### src/rtl/sgdh_intersection_sched.sv
// Two-direction intersection scheduler: green -> yellow -> all-red per direction,
// round-robin between directions, with registered lamp outputs decoded from the next state.
module sgdh_intersection_sched #(
    parameter int GREEN_TIME  = 4*125000000,
    parameter int YELLOW_TIME = 1*125000000,
    parameter int ALLRED_TIME = 1*125000000,
    parameter int CNT_W       = 32
) (
    input  logic       clk,
    input  logic       areset,
    input  logic       enable,
    input  logic       req_c0,
    input  logic       req_c1,
    output logic [2:0] light_c0,
    output logic [2:0] light_c1,
    output logic       grant_dir,
    output logic       phase_pulse
);

    localparam logic [CNT_W-1:0] GREEN_LAST  = CNT_W'(GREEN_TIME - 1);
    localparam logic [CNT_W-1:0] YELLOW_LAST = CNT_W'(YELLOW_TIME - 1);
    localparam logic [CNT_W-1:0] ALLRED_LAST = CNT_W'(ALLRED_TIME - 1);

    localparam logic [2:0] LAMP_RED    = 3'b100;
    localparam logic [2:0] LAMP_YELLOW = 3'b010;
    localparam logic [2:0] LAMP_GREEN  = 3'b001;

    typedef enum logic [2:0] {
        IDLE = 3'd0,
        G0   = 3'd1,
        Y0   = 3'd2,
        AR0  = 3'd3,
        G1   = 3'd4,
        Y1   = 3'd5,
        AR1  = 3'd6
    } state_t;

    state_t           state;
    state_t           state_next;
    logic [CNT_W-1:0] timer;
    logic [CNT_W-1:0] timer_next;
    logic             grant_next;
    logic             state_change;
    logic [CNT_W-1:0] timer_last;

    // Lamp decode for one direction; red unless that direction owns a green/yellow phase.
    function automatic logic [2:0] lamp_of(input state_t s, input logic dir);
        logic [2:0] lamp;
        lamp = LAMP_RED;
        unique case (s)
            G0:      lamp = (dir == 1'b0) ? LAMP_GREEN  : LAMP_RED;
            Y0:      lamp = (dir == 1'b0) ? LAMP_YELLOW : LAMP_RED;
            G1:      lamp = (dir == 1'b1) ? LAMP_GREEN  : LAMP_RED;
            Y1:      lamp = (dir == 1'b1) ? LAMP_YELLOW : LAMP_RED;
            default: lamp = LAMP_RED;
        endcase
        return lamp;
    endfunction

    // Terminal timer value for the current state; IDLE never counts.
    always_comb begin
        timer_last = '0;
        unique case (state)
            G0, G1:   timer_last = GREEN_LAST;
            Y0, Y1:   timer_last = YELLOW_LAST;
            AR0, AR1: timer_last = ALLRED_LAST;
            default:  timer_last = '0;
        endcase
    end

    always_comb begin
        state_next = state;
        unique case (state)
            IDLE: begin
                // Round robin: the direction that did not hold the crossing last wins a tie.
                if (enable && (req_c0 || req_c1)) begin
                    if (grant_dir)
                        state_next = req_c0 ? G0 : G1;
                    else
                        state_next = req_c1 ? G1 : G0;
                end
            end
            G0: begin
                if ((timer == GREEN_LAST) && (req_c1 || !enable))
                    state_next = Y0;
            end
            Y0: begin
                if (timer == YELLOW_LAST)
                    state_next = AR0;
            end
            AR0: begin
                if (timer == ALLRED_LAST) begin
                    if (!enable)
                        state_next = IDLE;
                    else if (req_c1)
                        state_next = G1;
                    else if (req_c0)
                        state_next = G0;
                    else
                        state_next = IDLE;
                end
            end
            G1: begin
                if ((timer == GREEN_LAST) && (req_c0 || !enable))
                    state_next = Y1;
            end
            Y1: begin
                if (timer == YELLOW_LAST)
                    state_next = AR1;
            end
            AR1: begin
                if (timer == ALLRED_LAST) begin
                    if (!enable)
                        state_next = IDLE;
                    else if (req_c0)
                        state_next = G0;
                    else if (req_c1)
                        state_next = G1;
                    else
                        state_next = IDLE;
                end
            end
            default: state_next = IDLE;
        endcase
    end

    assign state_change = (state_next != state);

    // Timer restarts on every state change and saturates at its terminal value.
    always_comb begin
        timer_next = timer;
        if (state_change || (state == IDLE))
            timer_next = '0;
        else if (timer != timer_last)
            timer_next = timer + CNT_W'(1);
    end

    always_comb begin
        grant_next = grant_dir;
        if (state_change && (state_next == G0))
            grant_next = 1'b0;
        else if (state_change && (state_next == G1))
            grant_next = 1'b1;
    end

    // Outputs are registered from the next state so lamps and pulse align with the state register.
    always_ff @(posedge clk or posedge areset) begin
        if (areset) begin
            state       <= IDLE;
            timer       <= '0;
            grant_dir   <= 1'b1;
            light_c0    <= LAMP_RED;
            light_c1    <= LAMP_RED;
            phase_pulse <= 1'b0;
        end else begin
            state       <= state_next;
            timer       <= timer_next;
            grant_dir   <= grant_next;
            light_c0    <= lamp_of(state_next, 1'b0);
            light_c1    <= lamp_of(state_next, 1'b1);
            phase_pulse <= state_change;
        end
    end

endmodule
### config.mk
export PLATFORM = ihp-sg13g2
export DESIGN_NAME = sgdh_intersection_sched
export DESIGN_NICKNAME = d
export VERILOG_FILES = /design/src/rtl/sgdh_intersection_sched.sv
export SDC_FILE = /design/constraint.sdc
export NUM_CORES = 1
export LEC_CHECK = 0
export ABC_AREA = 0
export BUFFER_PORTS_ARGS = -buffer_cell sg13g2_buf_2
export CORE_MARGIN = 30
export CORE_UTILIZATION = 45
export CTS_CLUSTER_SIZE = 7
export DETAILED_ROUTE_END_ITERATION = 16
export MAX_ROUTING_LAYER = Metal4
export PLACE_DENSITY = 0.62
export SLEW_MARGIN = 10
export SYNTH_ARGS = -nofsm -noshare
export SYNTH_HDL_FRONTEND = slang
export SYNTH_SLANG_ARGS = --single-unit
### constraint.sdc
create_clock -name clk -period 1.9 [get_ports clk]
set_input_delay 0.57 -clock clk [delete_from_list [all_inputs] [get_ports clk]]
set_output_delay 0.57 -clock clk [all_outputs]
set_load 0.01 [all_outputs]
==> flow_summary.yaml, run 1 <==
grt:
  grt_usage_pct: 6.011
  antenna_found_initial: 0
  grt_max_degree: 9
  grt_pass1_wl_um: 13000
  grt_overflow_total: 0
  grt_pass1_vias: 2204
sta:
  fmax_mhz: 571.4
  fin_crit_sh_pct: 92.11
  drv_slew: 0
  drv_fanout: 0
  tightestPinTransition_ps: 313.3
  hold_violations: 0
  relSlewSlack_pct: 87.51
  skew_ps: 11.07
  min_period_ps: 1750
  rsz0062_at_grt: "no"
  setup_viol_count_final: 0
finish:
  syn2layout_area_growth_pct: 11.88
  fill_cells: 612
  diodes: 0
  design_area_mm2: 0.005077
  final_util_pct: 51.74
  fin_nets: 347
  layout-drive-gt1-share_pct: 10.72
logic_synthesis:
  synth.distinct_cells: 31
  synthCells: 288
  ys_seq_elements: 43
  ys_top_cells_by_area: "dfrbpq_1, a21oi_1, xnor2_1"
  synth_fp_nets: 293
  synth_area_mm2: 0.004538
  synth_area_per_cell_um2: 15.76
  yosysTopAreaCellShare_pct: 46.42
  synth_seq_area_share_pct: 46.42
  synth_warnings: 1
  synth_top_area_cell: "dfrbpq_1"
drt:
  routed_wl_um: 8024
  drt-initial-drc-count: 104
  ant_nets: 0
  wl_metal4_um: 159
  first_pass_iters: 4
  drc: 0
  metal3_length_um: 3531
  viasPerCell: 6.096
  top_layer: "Metal4"
  wl_metal2_um: 4333
  vias: 2103
  wire_per_inst_um: 23.26
worst_hold_path:
  min_path_type: "reg -> reg"
floorplanning:
  dieArea_mm2: 0.02573
  die_w_um: 160.4
  core_mm2: 0.009812
  initial_core_util_pct: 46.25
  taps: 0
  top_level_ports: 13
  rows: 26
  die_h_um: 160.4
cts:
  insertion_delay_ps: 230
  cts.clk_slew.worst_paths_ps: 40
  h-tree-depth: 3
  cts_tree: "built"
  postCtsSetupRepairBufs: 0
  cts_made_buffers: 9
  cts_buffer_depth: 2
  cts.sinks: 43
  cts_root_buf: "buf_4"
setup_path:
  slowest_stage: "nor4_1"
  cp_top_family: "simple AND/OR/NAND/NOR gates"
  critPathKind: "reg -> reg"
  cp.required_ps: 2000
  slowest_delay_ps: 250
  end_kind: "register"
  cp_max_fo: 6
  start_kind: "register"
  path_cells: "nand2b_1 > nor4_1 > buf_1 > nand4_1 > and2_1 > a221oi_1 > nand4_1 > buf_4 > buf_2 > a21oi_1"
  cp_common_cell: "nand4_1"
  cp.arrival_ps: 1860
  path_buf_inv: 3
placement:
  port_buffers: 12
  gp_congestion: 0.5857
  place_area_mm2: 0.004893
  dp_hpwl_um: 6237
power:
  powerDensity_mw_per_mm2: 537.9
  max-vdd-ir-drop_v: 0.005129
  p_leak_nw: 304.6
run_status:
  status: "complete, no violations"
run:
  maxCapViolCount: 0
-- timing repair --
| action | CTS | global route |
|---|---|---|
| gates resized for setup | 0 | 3 |
| hold buffers | 0 | 0 |
| endpoints found under the setup margin | 0 | 29 |
-- stage by stage --
stage	setup WS (ps)	hold WS [ps]	TNS, ps	cells	power (W)
after floorplan	30.93	265.8	0	288	0.002057
after global placement	-18.89	297.1	-317.6	331	0.002345
after detailed placement	-50.93	294.9	-940.0	331	0.002350
after CTS	115.7	308.0	0	345	0.002745
after global routing	0.7994	319.2	0	345	0.002877
final	149.8	298.7	0	345	0.002731
-- flip-flops by register name, summed over array words and instances (netlist names) --
name	cells
state	3
timer	32
phase_pulse	1
grant_dir	1
light_c1	3
light_c0	3
-- final cells by class --
cell class	instances	area, µm²	area share, %
Timing Repair Buffer	55	477.2	9.400
Clock inverter	5	27.22	0.5361
Sequential cell	43	2107	41.49
Inverter	15	81.65	1.608
Multi-Input combinational cell	218	2253	44.39
Clock buffer	9	130.6	2.573
-- worst paths after layout --
kind,to,depth (start not counted),from,slack (ps)
min in group asynchronous,timer[20],2,areset,640
max reg2reg,timer[21],10,timer[30],150
min reg2reg,timer[5],2,timer[5],300
max in group asynchronous,timer[1],4,areset,820
min,timer[5],2,timer[5],300
max,timer[21],10,timer[30],150
-- layer usage --
layer / vias to the layer above / GRT usage (%)
Metal1: 1155 / -
Metal2: 919 / 10.40
Metal3: 29 / 7.234
Metal4: 0 / 0.05190
Metal5: - / -
-- power by group --
part	internal (W)	switching [W]	total, W
clock network	0.000182	0.000208	0.000390
logic	0.000365	0.000514	0.000879
registers	0.00140	0.0000574	0.00146
-- tightest hold or removal path: cells and delay by family, from the launching register on --
kind	cells	cell delay [ps]
compound gates	2	90
flops	1	190
-- cell families after synthesis --
| family | count (synthesis) | share of synthesized area [%] |
|---|---|---|
| buffers and inverters | 27 | 4.478 |
| XOR/XNOR | 31 | 9.916 |
| flip-flops | 43 | 46.42 |
| AO/OA/AOI/OAI | 59 | 12.55 |
| multiplexers | 1 | 0.3999 |
| AND/OR/NAND/NOR | 127 | 26.23 |
-- cells in the final DEF (no fill, tap or decap), types with 11 or more instances in the layout --
cell type / Yosys / final
nor2_1: 15 / 15
buf_1: 7 / 32
inv_1: 15 / 20
dfrbpq_1: 43 / 43
a21oi_1: 40 / 40
buf_2: 2 / 18
nand2_1: 27 / 26
buf_4: 2 / 13
nand4_1: 11 / 11
nor3_1: 12 / 12
xnor2_1: 21 / 21
-- cells in the mapped netlist, drive strengths merged --
cell    instances
inv            15
a22oi           3
and4            3
nand3b          1
o21ai          10
a21oi          40
a21o            2
nor3           13
dfrbpq         43
buf            12
nand2          27
or2             5
or4             3
nor2b           5
xnor2          21
xor2           10
mux2            1
nand2b         10
and2           10
or3             2
and3            4
a221oi          4
nor2           15
nor4           10
nand3           8
nand4          11
(Power assumes the default switching activity.)
==> run 2, diff against run 1 <==
Settings changed: ABC_AREA 0 to 1.
==> flow_summary.yaml, run 2 <==
cts:
  insertion_delay_ps: 230
  cts_root_buf: "buf_4"
  ctsHoldBuffers: 0
  cts_tree: "built"
  cts.sinks: 43
  h-tree-depth: 3
  cts.clk_slew.worst_paths_ps: 50
  cts_made_buffers: 9
  cts_buffer_depth: 2
finish:
  design_area_mm2: 0.005325
  regMostFlops: "timer"
  fin_nets: 406
  final_util_pct: 50.33
  layout_common_cells: "nor2_1, nand2_1, inv_1"
  syn2layout_area_growth_pct: 9.148
  largest_reg_flops: 32
  regArea_mm2: 0.002114
  diodes: 0
  layout-drive-gt1-share_pct: 21.78
  multi_input_area_mm2: 0.002419
  fill_cells: 662
  layout_commonest_cell: "nor2_1"
logic_synthesis:
  yosysTopAreaCellShare_pct: 43.18
  synth_area_per_cell_um2: 13.74
  synth.distinct_cells: 27
  synth_flop_cell: "dfrbpq_1"
  synth_seq_area_share_pct: 43.18
  ys_seq_elements: 43
  synth_fp_nets: 360
  synth_area_mm2: 0.004879
  synth_top_area_cell: "dfrbpq_1"
  synthTopCellsByCount: "nor2_1, nand2_1, inv_1"
  synthCells: 355
  ys_top_cells_by_area: "dfrbpq_1, nor2_1, nor3_2"
  synth_warnings: 1
  post-synth-top-count-cell: "nor2_1"
drt:
  ant_nets: 0
  drc: 0
  first_pass_iters: 4
  vias: 2330
  viasPerCell: 5.767
  routed_wl_um: 8486
  wire_per_inst_um: 21.00
  drt-initial-drc-count: 115
power:
  max-vdd-ir-drop_v: 0.004914
  p_clk_share_pct: 14.6
  p_comb_share_pct: 31.5
  p_leak_nw: 339.2
  power.internal_w: 0.001862
  power.switching_w: 0.0007644
  powerDensity_mw_per_mm2: 493.3
  p_seq_share_pct: 54.0
  switching_share_pct: 29.10
  finalPower_w: 0.002627
grt:
  grt_pass1_wl_um: 13700
  antenna_found_initial: 0
  grt_max_degree: 9
  grt_pass1_vias: 2344
  grt_usage_pct: 6.239
  grt_overflow_total: 0
sta:
  drv_fanout: 0
  fmax_mhz: 573.3
  fin_crit_sh_pct: 91.81
  min_period_ps: 1744
  hold_violations: 0
  hold-worst-slack_ps: 290.6
  relSlewSlack_pct: 90.46
  drv_slew: 0
  tightestPinTransition_ps: 239.2
  setup_viol_count_final: 0
  skew_ps: 5.557
floorplanning:
  die_w_um: 164.1
  taps: 0
  rows: 27
  initial_core_util_pct: 46.11
  core_mm2: 0.01058
  dieArea_mm2: 0.02694
  die_h_um: 164.1
  top_level_ports: 13
setup_path:
  cp.required_ps: 2000
  timing.rr.end: "timer[2]"
  start_kind: "register"
  critPathKind: "reg -> reg"
  rr_worst_depth: 14
  timing.rr.start: "timer[1]"
  cp.arrival_ps: 1840
  r2r_slack_ps: 160
  end_kind: "register"
  cp_max_fo: 6
placement:
  port_buffers: 12
  place_area_mm2: 0.005127
  gp_congestion: 0.6012
  dp_hpwl_um: 6933
worst_hold_path:
  min_to: "grant_dir"
  min_path_cells: 2
  min_from: "grant_dir"
  min_path_type: "reg -> reg"
run_status:
  status: "complete, no violations"
run:
  maxCapViolCount: 0
==> run 2: final cells by class <==
class,instances,area share (%)
clock buffers,9,2.453
clock inverters,5,0.5111
inverters,49,5.111
multi-input cells,258,45.42
flip-flops and latches,43,39.69
repair buffers,40,6.814
==> run 2: critical path: stages, from the launching register on <==
cell	delay, ps
dfrbpq_1	220
nand2_2	100
nor2_2	80
nand2b_1	100
nor2_1	70
nand3_1	150
o21ai_1	100
nand3_1	110
nand2_1	50
nand2_1	50
nor2_1	90
nand3_1	160
buf_4	120
buf_2	120
nor3_1	80
==> run 2: what timing repair did <==
item                       4_1_cts  5_1_grt
gates resized for setup          0        7
setup endpoints to repair        0       33
setup buffers                    0        2
==> run 2: worst max-delay path by stage <==
stage | startpoint | cells after the start | to | slack [ps]
detailed placement | req_c1 | 13 | timer[1] | -50
floorplan | req_c1 | 12 | timer[30] | 240
CTS | timer[8] | 14 | timer[2] | 120
global route | timer[15] | 15 | timer[6] | -6
finish | timer[1] | 14 | timer[2] | 160
global placement | enable | 13 | timer[2] | -3
==> run 2: logic make-up after synthesis <==
kind of cell | count (synthesis) | share of synthesized area [%]
buffers and inverters | 54 | 7.624
AND/OR/NAND/NOR | 241 | 45.67
flip-flops | 43 | 43.18
AO/OA/AOI/OAI | 14 | 2.640
XOR/XNOR | 3 | 0.8925
==> run 2: metal layers <==
layer   wire, µm  vias to the layer above  global-route usage (%)
Metal5         0                        -                       -
Metal4       280                        0                       0
Metal3      3804                       57                   7.189
Metal2      4400                     1020                   11.26
Metal1         -                     1253                       -
==> run 2: power groups by stage <==
stage          Sequential, W  Combinational (W)  Clock, W
6_report             0.00142           0.000827  0.000383
5_1_grt              0.00142           0.000903  0.000426
4_1_cts              0.00142           0.000824  0.000397
3_5_place_dp         0.00143           0.000823         0
3_3_place_gp         0.00143           0.000809         0
2_1_floorplan        0.00143           0.000637         0
==> run 2: through the flow <==
step / setup WS [ps] / std cells / TNS, ps
after floorplan: 242.7 / 355 / 0
after global placement: -2.622 / 388 / -2.622
after detailed placement: -50.45 / 388 / -655.7
after CTS: 117.2 / 402 / 0
after global routing: -5.984 / 404 / -11.36
final: 155.6 / 404 / 0
==> run 3, diff against run 2 <==
Settings changed: RECOVER_POWER set to 100.
==> flow_summary.yaml, run 3 (synthesized netlist as in run 2, its figures left out) <==
run_status:
  status: "complete, no violations"
run:
  maxCapViolCount: 0
finish:
  largest_reg_flops: 32
  syn2layout_area_growth_pct: 7.289
  diodes: 0
  regMostFlops: "timer"
  layout_common_cells: "nor2_1, nand2_1, inv_1"
  layout_commonest_cell: "nor2_1"
  fin_nets: 406
  stdcell_count: 404
  layout-drive-gt1-share_pct: 17.08
grt:
  grt_usage_pct: 6.239
  grt_overflow_total: 0
  grt_pass1_vias: 2344
  grt_pass1_wl_um: 13700
  grt_max_degree: 9
  antenna_found_initial: 0
drt:
  first_pass_iters: 4
  routed_wl_um: 8464
  wire_per_inst_um: 20.95
  drc: 0
  vias: 2330
  ant_nets: 0
  viasPerCell: 5.767
  drt-initial-drc-count: 94
placement:
  preCtsSetupSlack_ps: -50.45
  dp_hpwl_um: 6933
  dp_cells: 388
  gp_congestion: 0.6012
  port_buffers: 12
setup_path:
  cp.required_ps: 2000
  start_kind: "register"
  end_kind: "register"
  cp_max_fo: 4
  cp.arrival_ps: 1840
  critPathKind: "reg -> reg"
sta:
  drv_slew: 0
  min_period_ps: 1742
  skew_ps: 6.379
  hold_violations: 0
  tightestPinTransition_ps: 214.4
  finalWorstSetupSlack_ps: 158.4
  setup_viol_count_final: 0
  fmax_mhz: 574.2
  fin_crit_sh_pct: 91.66
  drv_fanout: 0
  relSlewSlack_pct: 91.45
cts:
  cts_buffer_depth: 2
  h-tree-depth: 3
  insertion_delay_ps: 230
  cts_root_buf: "buf_4"
  cts.sinks: 43
  cts_made_buffers: 9
  cts.clk_slew.worst_paths_ps: 50
  cts_tree: "built"
floorplanning:
  dieArea_mm2: 0.02694
  rows: 27
  die_w_um: 164.1
  top_level_ports: 13
  core_mm2: 0.01058
  die_h_um: 164.1
  initial_core_util_pct: 46.11
  taps: 0
power:
  max-vdd-ir-drop_v: 0.004766
  powerDensity_mw_per_mm2: 495.1
  p_leak_nw: 341.6
worst_hold_path:
  min_path_type: "reg -> reg"
## run 3: final timing paths
path / cells past startpoint / endpoint / slack (ps) / startpoint
max: 14 / timer[1] / 160 / timer[1]
min: 2 / grant_dir / 290 / grant_dir
max in group asynchronous: 4 / timer[5] / 650 / areset
min in group asynchronous: 2 / light_c1[1] / 720 / areset
max reg2reg: 14 / timer[1] / 160 / timer[1]
min reg2reg: 2 / grant_dir / 290 / grant_dir
## run 3: metal layers
metal   vias up  wire [µm]  global-route usage [%]
Metal4        0        290                       0
Metal3       57       3826                   7.189
Metal1     1252          -                       -
Metal2     1021       4347                   11.26
Metal5        -          0                       -
## run 3: critical path, cell delays in order (launching register included)
cell      delay [ps]
dfrbpq_1         220
nand2_2          100
nor2_2            80
nand2b_1         100
nor2_1            70
nand3_1          150
o21ai_1          100
nand3_1          110
nand2_1           50
nand2_1           50
nor2_1            90
nand3_1          160
buf_4            120
buf_1            120
nor3_1            90
## run 3: timing repair
item                                    CTS  global route
hold buffers                              0             0
endpoints found under the setup margin    0            33
gates resized for setup                   0             7
setup buffers                             0             2
## run 3: stage by stage
stage / area [µm²] / util (%) / setup TNS (ps) / hold WS (ps) / power, W
2_1_floorplan: 4879 / - / 0 / 265.0 / 0.002067
3_3_place_gp: 5127 / 48.46 / -2.622 / 282.1 / 0.002242
3_5_place_dp: 5127 / 48.46 / -655.7 / 281.6 / 0.002256
4_1_cts: 5285 / 49.95 / 0 / 295.1 / 0.002638
5_1_grt: 5235 / 49.47 / -9.984 / 325.4 / 0.002717
6_report: 5235 / 49.47 / 0 / 292.1 / 0.002592
## run 3: layout make-up
type	count	area (µm²)
repair buffers	40	330.2
multi-input cells	258	2361
flip-flops and latches	43	2114
inverters	49	272.2
fillers	673	5347
clock buffers	9	130.6
clock inverters	5	27.22
## run 3: power breakdown
group / total (W) / switching [W] / internal [W]
Sequential: 0.00142 / 0.0000405 / 0.00138
Clock: 0.000384 / 0.000202 / 0.000182
Combinational: 0.000791 / 0.000500 / 0.000291
Total: 0.00259 / 0.000743 / 0.00185
